==> src/rtl/servo_pkg.sv <==
// Constants and FSM state type shared by the servo PWM generator and decoder.
package servo_pkg;

    localparam int unsigned CLK_HZ      = 27_000_000;
    localparam int unsigned PWM_PERIOD  = 500_001;
    localparam int unsigned MIN_W       = 16_000;
    localparam int unsigned MAX_W       = 66_000;
    localparam int unsigned MID_W       = 38_000;
    localparam int unsigned DEF_TIMEOUT = 1_000_000;
    localparam int unsigned DEF_FILT    = 4;

    localparam int unsigned W_BITS = 20;
    localparam int unsigned P_BITS = 21;

    typedef enum logic [1:0] {
        SYNC,
        WAIT_RISE,
        HIGH,
        LOW
    } servo_state_e;

endpackage

==> src/rtl/servo_pwm_decoder_if.sv <==
// Measurement result bundle from the PWM decoder to its consumer.
interface servo_pwm_decoder_if;
    import servo_pkg::*;

    logic [W_BITS-1:0] width;
    logic [P_BITS-1:0] period;
    logic              valid;
    logic              in_range;
    logic              timeout;
    logic              active;

    modport master (
        output width, period, valid, in_range, timeout, active
    );

    modport slave (
        input width, period, valid, in_range, timeout, active
    );

endinterface

==> src/rtl/pwm_in_filter.sv <==
// Two-flop synchronizer plus glitch filter; a level change is accepted only after
// FILT consecutive synchronized samples at the new level.
module pwm_in_filter #(
    parameter int unsigned FILT = 4
) (
    input  logic clk,
    input  logic rst_n,
    input  logic pwm_in,
    output logic pf,
    output logic rise,
    output logic fall
);

    localparam int unsigned CW = $clog2(FILT + 1);

    logic          s1_q, s2_q;
    logic          pf_q, pf_prev_q;
    logic [CW-1:0] cnt_q;

    always_ff @(posedge clk or negedge rst_n) begin
        if (!rst_n) begin
            s1_q      <= 1'b0;
            s2_q      <= 1'b0;
            pf_q      <= 1'b0;
            pf_prev_q <= 1'b0;
            cnt_q     <= '0;
        end else begin
            s1_q      <= pwm_in;
            s2_q      <= s1_q;
            pf_prev_q <= pf_q;
            if (s2_q == pf_q) begin
                cnt_q <= '0;
            end else if (cnt_q == CW'(FILT - 1)) begin
                // FILT-th consecutive differing sample: accept the new level
                pf_q  <= s2_q;
                cnt_q <= '0;
            end else begin
                cnt_q <= cnt_q + CW'(1);
            end
        end
    end

    assign pf   = pf_q;
    assign rise = pf_q & ~pf_prev_q;
    assign fall = ~pf_q & pf_prev_q;

endmodule

==> src/rtl/servo_pwm_decoder.sv <==
// Measures high time and rising-to-rising period of a servo PWM input in clock cycles,
// with range check and loss-of-signal detection.
module servo_pwm_decoder
    import servo_pkg::*;
#(
    parameter int unsigned MIN_W   = servo_pkg::MIN_W,
    parameter int unsigned MAX_W   = servo_pkg::MAX_W,
    parameter int unsigned TIMEOUT = servo_pkg::DEF_TIMEOUT,
    parameter int unsigned FILT    = servo_pkg::DEF_FILT
) (
    input  logic                       clk,
    input  logic                       rst_n,
    input  logic                       pwm_in,
    servo_pwm_decoder_if.master        meas
);

    localparam logic [W_BITS-1:0] MIN_L      = W_BITS'(MIN_W);
    localparam logic [W_BITS-1:0] MAX_L      = W_BITS'(MAX_W);
    localparam logic [P_BITS-1:0] TO_LIM     = P_BITS'(TIMEOUT);
    // Low time required in SYNC; longer than the filter latency so a line that is
    // already high at reset release is seen as high before we arm.
    localparam logic [P_BITS-1:0] SETTLE_LIM = P_BITS'(FILT + 3);

    logic pf, rise, fall;

    pwm_in_filter #(
        .FILT (FILT)
    ) u_filter (
        .clk    (clk),
        .rst_n  (rst_n),
        .pwm_in (pwm_in),
        .pf     (pf),
        .rise   (rise),
        .fall   (fall)
    );

    servo_state_e      state_q, state_d;
    logic [W_BITS-1:0] hi_cnt_q, hi_cnt_d, hi_lat_q, hi_lat_d;
    logic [P_BITS-1:0] per_cnt_q, per_cnt_d, idle_q, idle_d;
    logic [W_BITS-1:0] width_q, width_d;
    logic [P_BITS-1:0] period_q, period_d;
    logic              valid_q, valid_d;
    logic              in_range_q, in_range_d;
    logic              timeout_q, timeout_d;
    logic              active_q, active_d;

    logic [W_BITS-1:0] hi_inc;
    logic [P_BITS-1:0] per_inc, idle_inc;

    // Saturating increments
    assign hi_inc   = (&hi_cnt_q)  ? hi_cnt_q  : hi_cnt_q  + W_BITS'(1);
    assign per_inc  = (&per_cnt_q) ? per_cnt_q : per_cnt_q + P_BITS'(1);
    assign idle_inc = (&idle_q)    ? idle_q    : idle_q    + P_BITS'(1);

    always_comb begin
        state_d    = state_q;
        hi_cnt_d   = hi_cnt_q;
        hi_lat_d   = hi_lat_q;
        per_cnt_d  = per_cnt_q;
        idle_d     = idle_q;
        width_d    = width_q;
        period_d   = period_q;
        valid_d    = 1'b0;
        in_range_d = in_range_q;
        timeout_d  = timeout_q;
        active_d   = active_q;

        case (state_q)
            SYNC: begin
                if (pf) begin
                    idle_d = '0;
                end else if (idle_q >= SETTLE_LIM) begin
                    idle_d  = '0;
                    state_d = WAIT_RISE;
                end else begin
                    idle_d = idle_inc;
                end
            end
            WAIT_RISE: begin
                if (rise) begin
                    hi_cnt_d  = W_BITS'(1);
                    per_cnt_d = P_BITS'(1);
                    idle_d    = '0;
                    state_d   = HIGH;
                end else begin
                    idle_d = idle_inc;
                    if (idle_q >= TO_LIM) begin
                        timeout_d = 1'b1;
                        active_d  = 1'b0;
                    end
                end
            end
            HIGH: begin
                if (fall) begin
                    hi_lat_d  = hi_cnt_q;
                    per_cnt_d = per_inc;
                    state_d   = LOW;
                end else if (per_cnt_q >= TO_LIM) begin
                    // Stuck high: resynchronise on the next low level
                    timeout_d = 1'b1;
                    active_d  = 1'b0;
                    idle_d    = '0;
                    state_d   = SYNC;
                end else begin
                    hi_cnt_d  = hi_inc;
                    per_cnt_d = per_inc;
                end
            end
            LOW: begin
                if (rise) begin
                    width_d    = hi_lat_q;
                    period_d   = per_cnt_q;
                    in_range_d = (hi_lat_q >= MIN_L) && (hi_lat_q <= MAX_L);
                    valid_d    = 1'b1;
                    timeout_d  = 1'b0;
                    active_d   = 1'b1;
                    hi_cnt_d   = W_BITS'(1);
                    per_cnt_d  = P_BITS'(1);
                    state_d    = HIGH;
                end else if (per_cnt_q >= TO_LIM) begin
                    timeout_d = 1'b1;
                    active_d  = 1'b0;
                    idle_d    = '0;
                    state_d   = WAIT_RISE;
                end else begin
                    per_cnt_d = per_inc;
                end
            end
            default: state_d = SYNC;
        endcase
    end

    always_ff @(posedge clk or negedge rst_n) begin
        if (!rst_n) begin
            state_q    <= SYNC;
            hi_cnt_q   <= '0;
            hi_lat_q   <= '0;
            per_cnt_q  <= '0;
            idle_q     <= '0;
            width_q    <= '0;
            period_q   <= '0;
            valid_q    <= 1'b0;
            in_range_q <= 1'b0;
            timeout_q  <= 1'b0;
            active_q   <= 1'b0;
        end else begin
            state_q    <= state_d;
            hi_cnt_q   <= hi_cnt_d;
            hi_lat_q   <= hi_lat_d;
            per_cnt_q  <= per_cnt_d;
            idle_q     <= idle_d;
            width_q    <= width_d;
            period_q   <= period_d;
            valid_q    <= valid_d;
            in_range_q <= in_range_d;
            timeout_q  <= timeout_d;
            active_q   <= active_d;
        end
    end

    assign meas.width    = width_q;
    assign meas.period   = period_q;
    assign meas.valid    = valid_q;
    assign meas.in_range = in_range_q;
    assign meas.timeout  = timeout_q;
    assign meas.active   = active_q;

endmodule

==> src/flat_wrapper.sv <==
// flat-port wrapper written by rule: the top's interface ports become plain ports
module servo_pwm_decoder_flat import servo_pkg::*;
#(
    parameter int unsigned MIN_W   = servo_pkg::MIN_W,
    parameter int unsigned MAX_W   = servo_pkg::MAX_W,
    parameter int unsigned TIMEOUT = servo_pkg::DEF_TIMEOUT,
    parameter int unsigned FILT    = servo_pkg::DEF_FILT
)
  (clk, rst_n, pwm_in, meas_width, meas_period, meas_valid, meas_in_range, meas_timeout, meas_active);
  servo_pwm_decoder_if meas_i ();
  input  logic clk;
  input  logic rst_n;
  input  logic pwm_in;
  output wire logic [$bits(meas_i.width)-1:0] meas_width;
  output wire logic [$bits(meas_i.period)-1:0] meas_period;
  output wire logic [$bits(meas_i.valid)-1:0] meas_valid;
  output wire logic [$bits(meas_i.in_range)-1:0] meas_in_range;
  output wire logic [$bits(meas_i.timeout)-1:0] meas_timeout;
  output wire logic [$bits(meas_i.active)-1:0] meas_active;
  assign meas_width = meas_i.width;
  assign meas_period = meas_i.period;
  assign meas_valid = meas_i.valid;
  assign meas_in_range = meas_i.in_range;
  assign meas_timeout = meas_i.timeout;
  assign meas_active = meas_i.active;
  servo_pwm_decoder #(.MIN_W(MIN_W), .MAX_W(MAX_W), .TIMEOUT(TIMEOUT), .FILT(FILT)) u_core (.clk(clk), .rst_n(rst_n), .pwm_in(pwm_in), .meas(meas_i));
endmodule
==> config.mk <==
export PLATFORM = ihp-sg13g2
export DESIGN_NAME = servo_pwm_decoder_flat
export DESIGN_NICKNAME = d
export VERILOG_FILES = /design/src/rtl/servo_pkg.sv /design/src/rtl/servo_pwm_decoder_if.sv /design/src/rtl/pwm_in_filter.sv /design/src/rtl/servo_pwm_decoder.sv /design/src/flat_wrapper.sv
export SDC_FILE = /design/constraint.sdc
export NUM_CORES = 1
export LEC_CHECK = 0
export BUFFER_PORTS_ARGS = -buffer_cell sg13g2_buf_2
export CAP_MARGIN = 20
export CORE_MARGIN = 22
export CORE_UTILIZATION = 33
export CTS_CLUSTER_DIAMETER = 30
export DETAILED_ROUTE_END_ITERATION = 10
export PLACE_DENSITY_LB_ADDON = 0.05
export REMOVE_ABC_BUFFERS = 1
export SETUP_SLACK_MARGIN = 0.3
export SKIP_LAST_GASP = 1
export SYNTH_ARGS = -nofsm -noshare
export SYNTH_HDL_FRONTEND = slang
export SYNTH_SLANG_ARGS = --single-unit
==> constraint.sdc <==
create_clock -name clk -period 1.51 [get_ports clk]
set_input_delay 0.3775 -clock clk [delete_from_list [all_inputs] [get_ports clk]]
set_output_delay 0.3775 -clock clk [all_outputs]
set_load 0.01 [all_outputs]
==> ihp-sg13g2_excerpts/config.mk <==
# Some lines of ihp-sg13g2/config.mk
# A value set with ?= is a default, which the design's own settings replace.
export DONT_USE_CELLS += \
sg13g2_lgcp_1 \
sg13g2_sighold \
sg13g2_slgcp_1 \
sg13g2_dfrbp_2
export IO_PLACER_V ?= Metal2
export IO_PLACER_H ?= Metal3
export CORE_MARGIN ?= 17.5
export PLACE_DENSITY ?= 0.65
export MIN_ROUTING_LAYER    ?= Metal2
export MAX_ROUTING_LAYER    ?= Metal5
==> ihp-sg13g2_excerpts/tech.lef <==
# Some lines of ihp-sg13g2/lef/sg13g2_tech.lef
LAYER Metal2
  TYPE ROUTING ;
  DIRECTION VERTICAL ;
  PITCH 0.48 ;
  WIDTH 0.20 ;
END Metal2
LAYER Metal3
  TYPE ROUTING ;
  DIRECTION HORIZONTAL ;
  PITCH 0.42 ;
  WIDTH 0.20 ;
END Metal3
LAYER Metal4
  TYPE ROUTING ;
  DIRECTION VERTICAL ;
  PITCH 0.48 ;
  WIDTH 0.20 ;
END Metal4
LAYER Metal5
  TYPE ROUTING ;
  DIRECTION HORIZONTAL ;
  PITCH 0.42 ;
  WIDTH 0.20 ;
END Metal5
# Some lines of ihp-sg13g2/lef/sg13g2_stdcell.lef
SITE CoreSite
  CLASS CORE ;
  SIZE 0.48 BY 3.78 ;
END CoreSite
==> ihp-sg13g2_excerpts/setRC.tcl <==
# Some lines of ihp-sg13g2/setRC.tcl
# kohm/um and pF/um, for estimates until the routed wires are extracted.
set_layer_rc -layer Metal2 -resistance 2.53519E-03 -capacitance 1.69121E-04
set_layer_rc -layer Metal3 -resistance 1.54329E-03 -capacitance 1.82832E-04
set_layer_rc -layer Metal4 -resistance 6.31424E-04 -capacitance 1.66454E-04
set_layer_rc -layer Metal5 -resistance 6.84051E-04 -capacitance 8.57431E-05
set_wire_rc -signal -resistance 2.07259E-03 -capacitance 1.73072E-04
set_wire_rc -clock -resistance 2.48603E-03 -capacitance 1.44812E-04
==> ihp-sg13g2_excerpts/cells.lib <==
/* Parts of the Liberty data used for synthesis and timing (excerpt, values as in the source).
   Cells: for some kinds of gate, the type with the most instances after synthesis (run 1). Some
   cells of the worst setup path after synthesis (run 1) are included. Some of that path's arcs have
   their delay table, with only the index points near the path's slews and loads. Where several
   tables fit an arc's edges, the slowest sets its delay; tables that set no delay on this path are
   left out. Other cells, attributes and tables are omitted. */
/* ihp-sg13g2/lib/sg13g2_stdcell_typ_1p20V_25C.lib */
library (sg13g2_stdcell_typ_1p20V_25C) {
  delay_model : table_lookup;
  capacitive_load_unit (1,pf);
  leakage_power_unit : "1pW";
  time_unit : "1ns";
  voltage_unit : "1V";
  nom_temperature : 25;
  nom_voltage : 1.2;
  operating_conditions (sg13g2_stdcell_typ_1p20V_25C) {
    process : 1;
    temperature : 25;
    voltage : 1.2;
  }
  lu_table_template (TIMING_DELAY_7x7ds1) {
    variable_1 : input_net_transition;
    variable_2 : total_output_net_capacitance;
  }
  cell (sg13g2_a21o_1) {
    area : 12.7008;
    pin (X) {
      direction : "output";
      function : "((A1*A2)+B1)";
      timing () {
        related_pin : "A1";
        timing_sense : positive_unate;
        timing_type : combinational;
        when : "!B1";
        cell_fall (TIMING_DELAY_7x7ds1) {
          index_1 ("0.0186, 0.0966");
          index_2 ("0.001, 0.0234, 0.039");
          values ( \
            "0.0920313, 0.15567, 0.191379", \
            "0.121914, 0.18623, 0.222115" \
          );
        }
      }
    }
    pin (A1) {
      direction : "input";
      capacitance : 0.00271758;
    }
    pin (A2) {
      direction : "input";
      capacitance : 0.00280734;
    }
    pin (B1) {
      direction : "input";
      capacitance : 0.00263163;
    }
  }
  cell (sg13g2_a21oi_1) {
    area : 9.072;
    cell_leakage_power : 114.477;
    pin (Y) {
      direction : "output";
      function : "!((A1*A2)+B1)";
    }
    pin (A1) {
      direction : "input";
      capacitance : 0.00301392;
    }
    pin (A2) {
      direction : "input";
      capacitance : 0.00304949;
    }
    pin (B1) {
      direction : "input";
      capacitance : 0.00287829;
    }
  }
  cell (sg13g2_and3_1) {
    area : 12.7008;
    pin (X) {
      direction : "output";
      function : "(A*B*C)";
      timing () {
        related_pin : "A";
        timing_sense : positive_unate;
        timing_type : combinational;
        cell_rise (TIMING_DELAY_7x7ds1) {
          index_1 ("0.0186, 0.0966, 0.174");
          index_2 ("0.001, 0.0234, 0.039");
          values ( \
            "0.0899004, 0.165508, 0.209471", \
            "0.1217, 0.197818, 0.242069", \
            "0.144849, 0.222502, 0.266775" \
          );
        }
      }
    }
    pin (A) {
      direction : "input";
      capacitance : 0.00253572;
    }
    pin (B) {
      direction : "input";
      capacitance : 0.00251441;
    }
    pin (C) {
      direction : "input";
      capacitance : 0.00252248;
    }
  }
  cell (sg13g2_buf_8) {
    area : 23.5872;
    pin (X) {
      direction : "output";
      function : "A";
      timing () {
        related_pin : "A";
        timing_sense : positive_unate;
        timing_type : combinational;
        cell_rise (TIMING_DELAY_7x7ds1) {
          index_1 ("0.0186, 0.0966, 0.174");
          index_2 ("0.001, 0.1872");
          values ( \
            "0.0558704, 0.128711", \
            "0.0936785, 0.167695", \
            "0.118276, 0.194256" \
          );
        }
      }
    }
    pin (A) {
      direction : "input";
      capacitance : 0.00856578;
    }
  }
  cell (sg13g2_dfrbpq_1) {
    area : 48.9888;
    cell_leakage_power : 510.516;
    pin (Q) {
      direction : "output";
      function : "IQ";
      timing () {
        related_pin : "CLK";
        timing_sense : non_unate;
        timing_type : rising_edge;
        cell_rise (TIMING_DELAY_7x7ds1) {
          index_1 ("0.0186, 0.0966");
          index_2 ("0.001, 0.0234");
          values ( \
            "0.156312, 0.221556", \
            "0.193883, 0.259702" \
          );
        }
      }
    }
    pin (CLK) {
      direction : "input";
      capacitance : 0.00276968;
    }
    pin (D) {
      direction : "input";
      capacitance : 0.00141962;
    }
    pin (RESET_B) {
      direction : "input";
      capacitance : 0.00508666;
    }
    ff (IQ,IQN) {
      clear : "RESET_B'";
      clocked_on : "CLK";
      next_state : "D";
    }
  }
  cell (sg13g2_mux2_1) {
    area : 18.144;
    cell_leakage_power : 246.339;
    pin (X) {
      direction : "output";
      function : "(!S*A0)+(S*A1)";
    }
    pin (A0) {
      direction : "input";
      capacitance : 0.00278055;
    }
    pin (A1) {
      direction : "input";
      capacitance : 0.00288461;
    }
    pin (S) {
      direction : "input";
      capacitance : 0.00505031;
    }
  }
  cell (sg13g2_nand2_1) {
    area : 7.2576;
    cell_leakage_power : 81.2456;
    pin (Y) {
      direction : "output";
      function : "!(A*B)";
    }
    pin (A) {
      direction : "input";
      capacitance : 0.00288593;
    }
    pin (B) {
      direction : "input";
      capacitance : 0.00297812;
    }
  }
  cell (sg13g2_nand2_2) {
    area : 10.8864;
    pin (Y) {
      direction : "output";
      function : "!(A*B)";
      timing () {
        related_pin : "B";
        timing_sense : negative_unate;
        timing_type : combinational;
        cell_fall (TIMING_DELAY_7x7ds1) {
          index_1 ("0.0186, 0.0966, 0.174, 0.3294");
          index_2 ("0.001, 0.0468");
          values ( \
            "0.0335398, 0.133185", \
            "0.0573555, 0.170153", \
            "0.0707263, 0.201703", \
            "0.0874377, 0.253501" \
          );
        }
      }
    }
    pin (A) {
      direction : "input";
      capacitance : 0.00559162;
    }
    pin (B) {
      direction : "input";
      capacitance : 0.00571313;
    }
  }
  cell (sg13g2_nor4_2) {
    area : 21.7728;
    pin (Y) {
      direction : "output";
      function : "!(A+B+C+D)";
      timing () {
        related_pin : "B";
        timing_sense : negative_unate;
        timing_type : combinational;
        cell_rise (TIMING_DELAY_7x7ds1) {
          index_1 ("0.174, 0.3294, 0.6408");
          index_2 ("0.001, 0.0468, 0.078");
          values ( \
            "0.148284, 0.429142, 0.614416", \
            "0.171035, 0.469407, 0.655678", \
            "0.198486, 0.541047, 0.735455" \
          );
        }
      }
    }
    pin (A) {
      direction : "input";
      capacitance : 0.00575888;
    }
    pin (B) {
      direction : "input";
      capacitance : 0.00571716;
    }
    pin (C) {
      direction : "input";
      capacitance : 0.00567206;
    }
    pin (D) {
      direction : "input";
      capacitance : 0.00553397;
    }
  }
  cell (sg13g2_o21ai_1) {
    area : 9.072;
    cell_leakage_power : 126.64;
    pin (Y) {
      direction : "output";
      function : "!((A1+A2)*B1)";
    }
    pin (A1) {
      direction : "input";
      capacitance : 0.00337155;
    }
    pin (A2) {
      direction : "input";
      capacitance : 0.0033406;
    }
    pin (B1) {
      direction : "input";
      capacitance : 0.00320963;
    }
  }
}
======== Word level (Yosys, flattened, before mapping) ========
Index checks and enable logic that the tools add are counted.
Widths: inputs -> output; s select.
storage, ports and cells
  register bits after elaboration ......... 136
  output and inout bits ................... 45
  logic and storage cells ................. 106
cells by class
  $add $sub $neg .......................... 4
  bitwise operators ....................... 5
  muxes and demuxes ....................... 43
  reduce and logical (&&, ||, !) cells .... 16
  order comparisons ....................... 5
  equality and inequality tests ........... 17
operators with widths
  cell                   count
  $mux 21                12
  $pmux 21 s4            1
  $mux 20                4
  $pmux 21 s3            1
  $add 21x1->21 const B  2
  $ge 21x20->1 const B   2
  $reduce_and 21->1      2
  $pmux 20 s2            1
  $ge 21x3->1 const B    1
  $add 20x1->20 const B  1
  $ge 20x14->1 const B   1
  $le 20x17->1 const B   1
  $reduce_and 20->1      1
  $mux 2                 7
  $mux 1                 12
  $ne 2x2->1 const B     6
  $reduce_and 2->1       5
  $reduce_and 5->1       2
  $ne 2x1->1 const B     4
  $pmux 2 s4             1
  $mux 3                 2
  $ne 3x1->1 const B     2
  $pmux 1 s3             2
  $eq 2x2->1 const B     2
  other kinds (12)       15

======== Depth between registers and ports, before layout ========
Gate-level depths: netlist (run 1).
  depth in word-level cells ............... 5
  mapped depth ............................ 10
  mapped depth without buffers ............ 7

======== Modules after synthesis ========
Synthesis (run 1) repeated with hierarchy kept, for this count alone.
second synthesis, totals
  cells, all modules ...................... 693
  area total of the unflattened synthesis .. 12152.8 sq um
by module, submodules not included
  module             sequential area each (sq um)  cells an instance  instances  area each (sq um)
  servo_pwm_decoder  6319.6                        675                1          11693.7
  pwm_in_filter      342.9                         18                 1          459.0

======== Worst setup path after synthesis (run 1) ========
OpenSTA, ideal clock, no wires.
  path kind ............................... register -> register
  from .................................... register u_core.idle_q[0]
  to ...................................... register u_core.idle_q[11]
  path buffers ............................ 3
  clock period less this slack ............ 1.374 ns
  slack ................................... 0.136 ns
  data arrival time ....................... 1.245 ns
  data required time ...................... 1.381 ns
  stages on the path, launching flop included .. 10
  path through ............................ dfrbpq_1 -> buf_8 -> and3_1 -> buf_8 -> nand4_1 -> nor4_2 -> nand2_2 -> buf_8 -> a21o_1 -> o21ai_1
between the ends
  cells in the longest elaborated chain, start to end .. 5
ends and longest elaborated chain
  element                                                    RTL line                  RTL
  from (decl)                                                servo_pwm_decoder.sv:39   logic [P_BITS-1:0] per_cnt_q, per_cnt_d, idle_q, idle_d;
  from (signal assigned)                                     servo_pwm_decoder.sv:151  idle_q <= idle_d;
  $add 21x1->21 / $reduce_and 21->1 (equally long branches)  servo_pwm_decoder.sv:53   assign idle_inc = (&idle_q) ? idle_q : idle_q + P_BITS'(1);
  $mux 21                                                    servo_pwm_decoder.sv:53
  $mux 21                                                    servo_pwm_decoder.sv:72   end else if (idle_q >= SETTLE_LIM) begin
  $mux 21                                                    servo_pwm_decoder.sv:70   if (pf) begin
  $pmux 21 s4 *                                              servo_pwm_decoder.sv:68   case (state_q)
Every way passes the cells marked *; elsewhere a longest branch is shown, timed or not.
A chain may end at the register's enable or synchronous reset.

======== Final worst setup path (run 1) ========
  from .................................... register u_core.hi_cnt_q[3]
  to ...................................... register u_core.hi_cnt_q[5]
between the ends
  cells in the longest elaborated chain, start to end .. 5
ends and longest elaborated chain
  element                 RTL line                  RTL
  from (decl)             servo_pwm_decoder.sv:38   logic [W_BITS-1:0] hi_cnt_q, hi_cnt_d, hi_lat_q, hi_lat_d;
  from (signal assigned)  servo_pwm_decoder.sv:148  hi_cnt_q <= hi_cnt_d;
  $add 20x1->20           servo_pwm_decoder.sv:51   assign hi_inc = (&hi_cnt_q) ? hi_cnt_q : hi_cnt_q + W_BITS'(1);
  $mux 20                 servo_pwm_decoder.sv:51
  $mux 20                 servo_pwm_decoder.sv:98   end else if (per_cnt_q >= TO_LIM) begin
  $mux 20                 servo_pwm_decoder.sv:94   if (fall) begin
  $pmux 20 s2             servo_pwm_decoder.sv:68
Parallel ways exist; a longest one is shown, timed or not. The select of a mux whose other input is x is not followed.

======== Use of the excerpt's cells after synthesis (run 1) ========
cells by type
  cell type                      count  area of all instances (sq um)
  dfrbpq_1                       136    6662.5
  o21ai_1                        85     771.1
  mux2_1                         54     979.8
  a21oi_1                        47     426.4
  nand2_1                        45     326.6
  a21o_1                         35     444.5
  and3_1                         5      63.5
  buf_8                          4      94.3
  nand2_2                        2      21.8
  nor4_2                         1      21.8
  types not in the excerpt (23)  296    2759.3
  all cells                      710    12571.6

======== Worst setup path after synthesis (run 1), arc by arc ========
OpenSTA, ideal clock, no wires.
launch
  path kind ............................... register -> register
  launch clock arrival .................... 0.0000 ns
arc by arc
  cell type  timing arc  edges         slew at the input (ns)  load (pF)  cell delay (ns)  output arrival (ns)
  dfrbpq_1   CLK to Q    rise to rise  0.0000                  0.0087     0.1698           0.1698
  buf_8      A to X      rise to rise  0.0467                  0.0203     0.0771           0.2469
  and3_1     A to X      rise to rise  0.0250                  0.0087     0.1185           0.3654
  buf_8      A to X      rise to rise  0.0542                  0.0179     0.0798           0.4451
  nand4_1    B to Y      rise to fall  0.0241                  0.0146     0.1816           0.6268
  nor4_2     B to Y      fall to rise  0.1964                  0.0120     0.2195           0.8462
  nand2_2    B to Y      rise to fall  0.1710                  0.0291     0.1503           0.9965
  buf_8      A to X      fall to fall  0.1110                  0.0298     0.1152           1.1116
  a21o_1     A1 to X     fall to fall  0.0298                  0.0031     0.1024           1.2140
  o21ai_1    B1 to Y     fall to rise  0.0290                  0.0014     0.0308           1.2449
end of the path
  data arrival time ....................... 1.2449 ns
  data required time ...................... 1.3806 ns
  slack ................................... 0.1358 ns

==> metrics, run 1 <==
result of the run=complete, but fails checks; violations in the final reports=fanout limit; Sink Count=136; number of antenna violations at the first check in global routing=0; switching power of the nets=approximately 2.7 mW; f_max=719 MHz; gr usage total=6.12%; worst min-delay path startpoint=pwm_in; final setup violating endpoints=0; Critical Path Sink=u_core.hi_cnt_q[5]$_DFFE_PN0P_; clock network power share=36.1%; Synth Register Bits=136; half-perimeter wire length after placement=18300 µm; number of pins with negative max-slew slack in the final report=0; biggest cell delay along the critical path=0.19 ns; clock latency on the worst-skew pair=0.37 ns; final hold vios=0; Max H-tree Level=5; combined area of all synthesized cells=between 0.01 and 0.015 mm²; final worst path period need=about 1.4 ns; top cells by area, synth=sg13g2_dfrbpq_1 53%, sg13g2_mux2_1 7.8%, sg13g2_o21ai_1 6.1%; violation count after the first detailed-routing iteration=239; number of fill cells=between 2000 and 2500; Die Footprint=about 0.057 mm²; CP max-delay cell=sg13g2_or4_1; leakage component of the power=~1400 nW; most frequent cells after synthesis=136 x sg13g2_dfrbpq_1, 85 x sg13g2_o21ai_1, 54 x sg13g2_mux2_1, 47 x sg13g2_a21oi_1, 45 x sg13g2_nand2_1; number of nets with antenna violations after routing=0; final cell count without fillers=982; per-cell via count in the routed design=approximately 6; number of well taps=0; Data required, critical path=1.76 ns; number of synthesis warnings=1; Max Cap Violations=0; largest fanout of any net on the critical path=7; ys flop type=sg13g2_dfrbpq_1; startpoint of the worst setup timing path=u_core.hi_cnt_q[3]$_DFFE_PN0P_; cell occurring most often along the worst timing path=sg13g2_buf_1; list of cells traversed by the critical path=nand4_1 > buf_1 > or3_1 > or4_1 > nand3_1 > buf_1 > nand2_2 > buf_1 > a21oi_2; share of synthesized area occupied by flip-flops and latches=53.0%; hold crit path type=primary input to flop; top-level I/O count=48; unrepaired setup endpoints after global routing=true; logic gate share of total power=between 10% and 20%; total of buffers placed on input and output ports=47; gpl congestion=0.498; number of design rule violations left after detail routing=0; switching power as a share of total power=21.6%; fraction of power consumed by sequential logic=46.0%; global route total overflow=0; total CTS buffers=about 50; initial core utilization=33.5%; final routed wire length divided by cell count=26.9 µm; worst setup slack for register-to-register paths=0.12 ns; post-synthesis cell count=710; setup TNS=0 ns; CTS Root Cell=sg13g2_buf_8; 1st-pass router iterations=4; worst hold-check slack=0.101 ns; depth of the worst register-to-register path=9; Placed Cells incl. Taps=829; Worst slew margin=90.6%; TritonCTS clock tree=done; cell area power density=750 mW/mm²; ratio of cells with drive above 1 in the final layout=a little over a quarter; pin slew with the least headroom to its limit=roughly 0.24 ns; Peak VDD IR=11.2 mV; P&R area growth vs syn=31.6%; post-synth top area share=between 50 and 60%; Yosys top cell by area=sg13g2_dfrbpq_1; Core Box Area=0.0376 mm²; critical path start-end classification=flop to flop; Fin Clk Skew=0.00703 ns; aggregate routed wire length=26500 µm; endpoint kind of the worst setup timing path=flop; maximum number of buffers from clock root to sink=3; final core area utilization=44.0%; most repeated cell in the gate-level netlist after synthesis=sg13g2_dfrbpq_1; startpoint of the most critical register-to-register path=u_core.hi_cnt_q[3]$_DFFE_PN0P_; average instance area after synthesis=17.7 µm²; DR vias=approximately 6000; area used by multi-input combinational logic=0.00543 mm²; period utilisation layout=92.1%; vertical die dimension=239 µm; destination of the worst register-to-register timing path=u_core.hi_cnt_q[5]$_DFFE_PN0P_; pin count of the biggest net entering global routing=17; Horiz. Die Dim=239 µm; layout net count=979; antenna diode count=0; global-route wire length before repair=a little over 40000 µm; post-synthesis cell type count=33; FP Rows=51; Clock transition at path regs=0.02 ns; combined flip-flop and latch cell area=0.00670 mm²; pins over their fanout limit=1; via count of the first global-routing pass=6208; kind of launch point of the worst setup path=flop; Power Internal=9.74 mW; data arrival time of the worst path=~1.6 ns
how the worst min path moves through the flow:
| stage | to | cells after the start | slack, ns |
|---|---|---|---|
| after floorplan | u_core.u_filter.s2_q$_DFF_PN0_ | 0 | 0.18 |
| after global placement | u_core.u_filter.s2_q$_DFF_PN0_ | 0 | 0.19 |
| after detailed placement | u_core.u_filter.s2_q$_DFF_PN0_ | 0 | 0.18 |
| after CTS | u_core.u_filter.s1_q$_DFF_PN0_ | 1 | 0.08 |
| after global routing | u_core.u_filter.s1_q$_DFF_PN0_ | 1 | 0.08 |
| final | u_core.u_filter.s1_q$_DFF_PN0_ | 1 | 0.10 |
power by group through the flow:
stage	clock, mW	sequential (mW)	combinational (mW)
floorplan	0	5.77	1.17
global placement	0	5.74	1.87
detailed placement	0	5.75	1.88
CTS	4.56	5.71	2.11
global route	4.73	5.75	2.43
finish	4.48	5.71	2.22
layout make-up:
class / instances / area share (%)
Clock inverter: 8 / 0.263
Sequential cell: 136 / 40.5
Timing Repair Buffer: 275 / 16.0
Inverter: 38 / 1.34
Multi-Input combinational cell: 476 / 32.8
Clock buffer: 49 / 9.09
cell usage in the layout, fill, tap and decap left out, types with 27 or more instances in the layout:
cell,n
sg13g2_a21o_1,32
sg13g2_a21oi_2,32
sg13g2_buf_1,160
sg13g2_buf_2,82
sg13g2_buf_8,55
sg13g2_dfrbpq_1,116
sg13g2_inv_1,44
sg13g2_mux2_1,54
sg13g2_nand2_1,39
sg13g2_nand3_1,36
sg13g2_nor2_1,27
sg13g2_o21ai_1,85
through the flow:
step	instance area [µm²]	setup WS [ns]	power, mW
after detailed placement	13400	0.0331	7.63
after CTS	16100	0.160	12.4
final	16500	0.120	12.4
after floorplan	11900	-1.22	6.94
after global routing	16500	0.0267	12.9
after global placement	13400	0.0529	7.61
metal layers:
| metal | global-route usage (%) | wire length [µm] | part of all wire (%) | vias to the layer above |
|---|---|---|---|---|
| Metal5 | 0 | 19 | 0.072 | - |
| Metal4 | 0.198 | 441 | 1.7 | 2 |
| Metal3 | 9.96 | 11800 | 45 | 86 |
| Metal2 | 14.9 | 14200 | 54 | 2758 |
| Metal1 | - | - | - | 3164 |
kinds of logic after synthesis:
family                 count (synthesis)  share of synthesized area (%)
AND/OR/NAND/NOR                      238                           17.7
AO/OA/AOI/OAI                        181                           14.4
flip-flops                           136                           53.0
buffers and inverters                 98                           6.83
multiplexers                          54                           7.79
XOR/XNOR                               3                          0.346
registers in the layout, indices dropped and copies added (netlist names):
| signal | flops |
|---|---|
| u_core.meas.timeout | 1 |
| u_core.u_filter.s1_q | 1 |
| u_core.meas.valid | 1 |
| u_core.hi_cnt_q | 20 |
| u_core.u_filter.s2_q | 1 |
| u_core.meas.active | 1 |
| u_core.u_filter.pf_prev_q | 1 |
| u_core.state_q | 2 |
| u_core.meas.in_range | 1 |
| u_core.idle_q | 21 |
| u_core.u_filter.pf | 1 |
| u_core.meas.period | 21 |
| u_core.meas.width | 20 |
| u_core.per_cnt_q | 21 |
| u_core.u_filter.cnt_q | 3 |
| u_core.hi_lat_q | 20 |
critical path, delay by kind of cell, from the launching register on:
kind                   cells  cell delay [ns]
AOI/OAI and AO/OA          1             0.06
buffers and inverters      3             0.31
DFF                        1             0.18
and+or+nand+nor            5             0.71
timing repair:
item,CTS,global route
pin swaps,63,40
setup endpoints to repair,128,116
setup buffers,70,26
hold buffers,0,0
resized for setup,115,46
endpoints found under the hold margin,0,0
(Power assumes the default switching activity.)
==> run 2, diff against run 1 <==
--- a/config.mk
+++ b/config.mk
@@ -5,6 +5,7 @@
 export SDC_FILE = /design/constraint.sdc
 export NUM_CORES = 1
 export LEC_CHECK = 0
+export ABC_AREA = 1
 export BUFFER_PORTS_ARGS = -buffer_cell sg13g2_buf_2
 export CAP_MARGIN = 20
 export CORE_MARGIN = 22
==> metrics, run 2 <==
result of the run=complete, but fails checks; violations in the final reports=fanout limit, setup timing; number of well taps=0; number of pins with negative max-slew slack in the final report=0; most frequent cells after synthesis=136 x sg13g2_dfrbpq_1, 94 x sg13g2_o21ai_1, 93 x sg13g2_nand2_1, 87 x sg13g2_inv_1, 80 x sg13g2_nor2_1; number of synthesis warnings=1; half-perimeter wire length after placement=17300 µm; Metal4 routing resource usage after global routing=0.153%; top-level I/O count=48; number of nets with antenna violations after routing=0; violation count after the first detailed-routing iteration=around 220; share of synthesized area occupied by flip-flops and latches=56.0%; period utilisation layout=131%; top cells by area, synth=sg13g2_dfrbpq_1 56%, sg13g2_o21ai_1 7.2%, sg13g2_nand2_1 5.7%; endpoint kind of the worst setup timing path=flop; number of antenna violations at the first check in global routing=0; data arrival time of the worst path=2.20 ns; combined area of all synthesized cells=0.0119 mm²; P&R area growth vs syn=33.8%; number of design rule violations left after detail routing=0; antenna diode count=0; Worst slew margin=90.4%; FP Rows=50; Fin Clk Skew=0.00925 ns; total CTS buffers=49; post-synthesis cell count=730; pin count of the biggest net entering global routing=17; post-synthesis cell type count=26; global route total overflow=0; final hold vios=0; leading cell type in the layout, fill and taps excluded=sg13g2_buf_1; pin slew with the least headroom to its limit=0.241 ns; largest fanout of any net on the critical path=2; startpoint of the worst setup timing path=u_core.idle_q[2]$_DFFE_PN0P_; total chip power=13.9 mW; unrepaired setup endpoints after global routing=true; Metal2 usage=between 10% and 20%; initial core utilization=33.2%; critical path start-end classification=flop to flop; destination of the worst register-to-register timing path=u_core.idle_q[6]$_DFFE_PN0P_; setup slack of the critical path after layout=-0.461 ns; Synth Register Bits=~140; Data required, critical path=around 1.7 ns; Critical Path Sink=u_core.idle_q[6]$_DFFE_PN0P_; Clock transition at path regs=0.03 ns; post-synth top area share=56.0%; leakage component of the power=1340 nW; cell area power density=872 mW/mm²; global-route wire length before repair=38900 µm; final setup violating endpoints=62; global-route layer with the greatest usage=Metal2; Sink Count=136; combined flip-flop and latch cell area=0.00668 mm²; most frequent cells in the layout=178 x sg13g2_buf_1, 128 x sg13g2_dfrbpq_1, 94 x sg13g2_o21ai_1, 85 x sg13g2_inv_1, 79 x sg13g2_buf_2; final worst path period need=1.97 ns; average instance area after synthesis=16.3 µm²; Metal3 layer usage reported by global route=about a tenth; aggregate routed wire length=24400 µm; Peak VDD IR=between 15 and 20 mV; vertical die dimension=~230 µm; depth of the worst register-to-register path=23; area used by multi-input combinational logic=0.00463 mm²; per-cell via count in the routed design=5.64; startpoint of the most critical register-to-register path=u_core.idle_q[2]$_DFFE_PN0P_; Core Box Area=0.0358 mm²; total of buffers placed on input and output ports=47; most repeated cell in the gate-level netlist after synthesis=sg13g2_dfrbpq_1; layout net count=1034; Horiz. Die Dim=~230 µm; Max Cap Violations=0; CTS Root Cell=sg13g2_buf_8; hold crit path type=primary input to flop; DR vias=5845; gr usage total=6.04%; final routed wire length divided by cell count=23.6 µm; 1st-pass router iterations=4; gpl congestion=0.471; clock latency on the worst-skew pair=about 0.37 ns; number of fill cells=approximately 2200; via count of the first global-routing pass=slightly above 6000; kind of launch point of the worst setup path=flop; Yosys top cell by area=sg13g2_dfrbpq_1; ratio of cells with drive above 1 in the final layout=roughly 23%; maximum number of buffers from clock root to sink=3; TritonCTS clock tree=done; worst setup slack for register-to-register paths=-0.46 ns; ys flop type=sg13g2_dfrbpq_1; setup TNS=-20.12 ns; Max H-tree Level=5; Die Footprint=0.0547 mm²; f_max=slightly above 500 MHz; pins over their fanout limit=1
## run 2: area by class of cell
class / count / area share [%]
sequential: 136 / 42.0
clock buffer: 49 / 9.45
timing repair buffer: 280 / 15.9
multi-input combinational: 476 / 29.1
clock inverter: 8 / 0.274
inverter: 88 / 3.23
## run 2: per-stage QoR
| step | hold slack, ns | worst slack, ns | utilization [%] | cells | cell area [µm²] |
|---|---|---|---|---|---|
| after CTS | 0.0762 | -0.395 | 43.5 | 1026 | 15600 |
| after detailed placement | 0.200 | -0.414 | 37.6 | 924 | 13500 |
| after global routing | 0.0382 | -0.652 | 44.4 | 1037 | 15900 |
| after floorplan | 0.184 | -1.50 | - | 700 | 11600 |
| after global placement | 0.214 | -0.415 | 37.6 | 924 | 13500 |
| final | 0.101 | -0.461 | 44.4 | 1037 | 15900 |
## run 2: cell families after synthesis
| logic type | count (synthesis) | synth area share, % |
|---|---|---|
| multiplexers | 15 | 2.29 |
| buffers and inverters | 118 | 6.73 |
| AO/OA/AOI/OAI | 149 | 11.5 |
| AND/OR/NAND/NOR | 282 | 19.8 |
| flip-flops | 136 | 56.0 |
| XOR/XNOR | 30 | 3.66 |
## run 2: layer usage
metal   vias up  wire [µm]  part of all wire (%)
Metal1     3116          -                     -
Metal2     2642      13000                    53
Metal3       87      10900                    45
Metal4        0        496                   2.0
Metal5        -          0                     0
## run 2: what timing repair did
action / CTS / global route
gates resized for setup: 50 / 56
pin swaps: 19 / 28
hold buffers: 0 / 0
setup buffers: 45 / 11
setup endpoints to repair: 86 / 91
## run 2: worst min path at each step
stage	start	cells past startpoint	end	slack, ns
floorplan	u_core.u_filter.s1_q$_DFF_PN0_	0	u_core.u_filter.s2_q$_DFF_PN0_	0.18
global route	pwm_in	1	u_core.u_filter.s1_q$_DFF_PN0_	0.04
detailed placement	u_core.u_filter.s1_q$_DFF_PN0_	0	u_core.u_filter.s2_q$_DFF_PN0_	0.20
global placement	u_core.u_filter.s1_q$_DFF_PN0_	0	u_core.u_filter.s2_q$_DFF_PN0_	0.21
finish	pwm_in	1	u_core.u_filter.s1_q$_DFF_PN0_	0.10
CTS	pwm_in	1	u_core.u_filter.s1_q$_DFF_PN0_	0.08
## run 2: power breakdown
| group | switching (mW) | total, mW | internal (mW) |
|---|---|---|---|
| Sequential | 0.255 | 6.27 | 6.01 |
| Clock | 1.33 | 4.48 | 3.15 |
| Combinational | 1.73 | 3.12 | 1.38 |
## run 2: critical path, stage by stage (launching register included)
cell	delay, ns
sg13g2_dfrbpq_1	0.18
sg13g2_nand3_1	0.15
sg13g2_nor2_2	0.08
sg13g2_buf_1	0.08
sg13g2_buf_1	0.07
sg13g2_buf_1	0.06
sg13g2_buf_1	0.06
sg13g2_buf_1	0.06
sg13g2_buf_1	0.07
sg13g2_buf_1	0.07
sg13g2_buf_1	0.07
sg13g2_buf_1	0.07
sg13g2_buf_1	0.06
sg13g2_buf_1	0.06
sg13g2_buf_1	0.07
sg13g2_buf_1	0.07
sg13g2_buf_1	0.07
sg13g2_buf_1	0.06
sg13g2_buf_2	0.07
sg13g2_nand2_2	0.05
sg13g2_o21ai_1	0.08
sg13g2_and2_1	0.10
sg13g2_o21ai_1	0.07
sg13g2_o21ai_1	0.05
==> run 3, diff against run 2 <==
--- a/config.mk
+++ b/config.mk
@@ -14,7 +14,6 @@
 export DETAILED_ROUTE_END_ITERATION = 10
 export PLACE_DENSITY_LB_ADDON = 0.05
 export REMOVE_ABC_BUFFERS = 1
-export SETUP_SLACK_MARGIN = 0.3
 export SKIP_LAST_GASP = 1
 export SYNTH_ARGS = -nofsm -noshare
 export SYNTH_HDL_FRONTEND = slang
==> metrics, run 3 (synthesized netlist as in run 2, its figures left out) <==
Peak VDD IR=between 15 and 20 mV; final worst path period need=1.90 ns; via count of the first global-routing pass=between 6000 and 7000; startpoint of the most critical register-to-register path=u_core.hi_cnt_q[0]$_DFFE_PN0P_; final cell count without fillers=1024; ratio of cells with drive above 1 in the final layout=18.8%; kind of launch point of the worst setup path=flop; leakage component of the power=1360 nW; violation count after the first detailed-routing iteration=248; highest metal layer with signal wires=Metal5; violations in the final reports=fanout limit, setup timing; cell area power density=879 mW/mm²; worst hold-check slack=0.100 ns; P&R area growth vs syn=30.8%; Core Box Area=0.0358 mm²; f_max=between 500 and 600 MHz; total chip power=approximately 14 mW; layout net count=1021; pin slew with the least headroom to its limit=0.284 ns; depth of the worst register-to-register path=15; destination of the worst register-to-register timing path=u_core.hi_cnt_q[6]$_DFFE_PN0P_; leading cell type in the layout, fill and taps excluded=sg13g2_buf_1; DR vias=5771; hold crit path type=primary input to flop; biggest cell delay along the critical path=0.19 ns; gpl congestion=0.471; aggregate routed wire length=24000 µm; critical path start-end classification=flop to flop; final hold vios=0; pins over their fanout limit=1; Max H-tree Level=5; delay-heaviest family, CP=simple AND/OR/NAND/NOR gates; Horiz. Die Dim=234 µm; unrepaired setup endpoints after global routing=true; list of cells traversed by the critical path=nand2_2 > nor3_2 > nand4_1 > nor3_2 > nand4_1 > nor3_2 > nand3_1 > nor3_2 > nand3_1 > nand2_1 > nand2_2 > nand2_2 > buf_2 > nand2_1 > nand2_1; Fin Clk Skew=0.00980 ns; global route total overflow=0; number of design rule violations left after detail routing=0; Sink Count=136; clock latency on the worst-skew pair=about 0.37 ns; vertical die dimension=approximately 230 µm; Worst slew margin=88.7%; DR WL Metal4=433 µm; cell occurring most often along the worst timing path=sg13g2_nor3_2; antenna diode count=0; FP Rows=50; CP max-delay cell=sg13g2_dfrbpq_2; total CTS buffers=49; TritonCTS clock tree=done; Metal2 WL=12600 µm; Max Cap Violations=0; global-route wire length before repair=slightly below 40000 µm; Clock transition at path regs=0.03 ns; pin count of the biggest net entering global routing=17; result of the run=complete, but fails checks; number of antenna violations at the first check in global routing=0; period utilisation layout=126%; largest fanout of any net on the critical path=6; Worst Hold Endpoint=u_core.u_filter.s1_q$_DFF_PN0_; data arrival time of the worst path=between 2 and 2.5 ns; most frequent cells in the layout=179 x sg13g2_buf_1, 133 x sg13g2_dfrbpq_1, 94 x sg13g2_o21ai_1, 93 x sg13g2_inv_1, 77 x sg13g2_nor2_1; endpoint kind of the worst setup timing path=flop; number of buffers and inverters on the critical path=1; CTS Root Cell=sg13g2_buf_8; half-perimeter wire length after placement=17300 µm; routed wire length on Metal3=10900 µm; Die Footprint=0.0547 mm²; 1st-pass router iterations=4; total of buffers placed on input and output ports=47; initial core utilization=33.2%; number of pins with negative max-slew slack in the final report=0; number of nets with antenna violations after routing=0; Data required, critical path=1.76 ns; worst setup slack for register-to-register paths=-0.39 ns; gr usage total=6.00%; instance count on the critical path=15; top-level I/O count=48; maximum number of buffers from clock root to sink=3; final routed wire length divided by cell count=23.4 µm; depth of the worst hold-timing path=1; final setup violating endpoints=62; worst min-delay path startpoint=pwm_in; per-cell via count in the routed design=5.64; worst setup slack before clock tree synthesis=-0.414 ns; Placed Cells incl. Taps=924; number of well taps=0; setup slack of the critical path after layout=-0.392 ns
run 3: changes by cell type in the layout (fill, tap and decap cells not counted), sizes merged:
| cell | previous run | this run |
|---|---|---|
| buf | 329 | 316 |
run 3: worst max-delay path by stage:
stage | startpoint | slack, ns | endpoint
floorplan | u_core.u_filter.pf$_DFFE_PN0P_ | -1.50 | u_core.idle_q[20]$_DFFE_PN0P_
global placement | u_core.hi_cnt_q[0]$_DFFE_PN0P_ | -0.42 | u_core.hi_cnt_q[3]$_DFFE_PN0P_
detailed placement | u_core.idle_q[2]$_DFFE_PN0P_ | -0.41 | u_core.idle_q[1]$_DFFE_PN0P_
CTS | u_core.hi_cnt_q[0]$_DFFE_PN0P_ | -0.40 | u_core.hi_cnt_q[4]$_DFFE_PN0P_
global route | u_core.hi_cnt_q[0]$_DFFE_PN0P_ | -0.60 | u_core.hi_cnt_q[6]$_DFFE_PN0P_
finish | u_core.hi_cnt_q[0]$_DFFE_PN0P_ | -0.39 | u_core.hi_cnt_q[6]$_DFFE_PN0P_
run 3: area by class of cell:
| class | instances | area, µm² |
|---|---|---|
| Fill cell | 2225 | 20300 |
| Sequential cell | 136 | 6670 |
| Clock buffer | 49 | 1500 |
| Multi-Input combinational cell | 476 | 4540 |
| Inverter | 88 | 488 |
| Timing Repair Buffer | 267 | 2310 |
| Clock inverter | 8 | 43.5 |
run 3: per-layer routing:
metal   track usage (%)  vias up
Metal3             9.91       85
Metal5                0        -
Metal2             14.5     2596
Metal1                -     3086
Metal4           0.0483        4
run 3: stage by stage:
step / util [%] / cell area (µm²) / TNS, ns
2_1_floorplan: - / 11600 / -92.10
3_3_place_gp: 37.6 / 13500 / -19.53
3_5_place_dp: 37.6 / 13500 / -20.96
4_1_cts: 43.2 / 15500 / -19.06
5_1_grt: 43.4 / 15600 / -30.00
6_report: 43.4 / 15600 / -19.02
run 3: worst register-to-register path: stages (launching register included):
cell and delay, ns:
sg13g2_dfrbpq_2 0.19, sg13g2_nand2_2 0.07, sg13g2_nor3_2 0.10, sg13g2_nand4_1 0.19, sg13g2_nor3_2 0.13, sg13g2_nand4_1 0.18, sg13g2_nor3_2 0.11, sg13g2_nand3_1 0.13
sg13g2_nor3_2 0.11, sg13g2_nand3_1 0.12, sg13g2_nand2_1 0.06, sg13g2_nand2_2 0.08, sg13g2_nand2_2 0.10, sg13g2_buf_2 0.12, sg13g2_nand2_1 0.05, sg13g2_nand2_1 0.04
run 3: timing repair:
| action | in CTS | in global routing |
|---|---|---|
| endpoints found under the setup margin | 62 | 64 |
| setup buffers | 43 | 7 |
| cloned | 0 | 0 |
| pin swaps | 12 | 16 |
| gates resized for setup | 33 | 16 |
| hold buffers | 0 | 0 |
run 3: report_power, final:
group          switching (mW)  internal (mW)
combinational            1.67           1.26
clock                    1.33           3.15
sequential              0.253           6.01
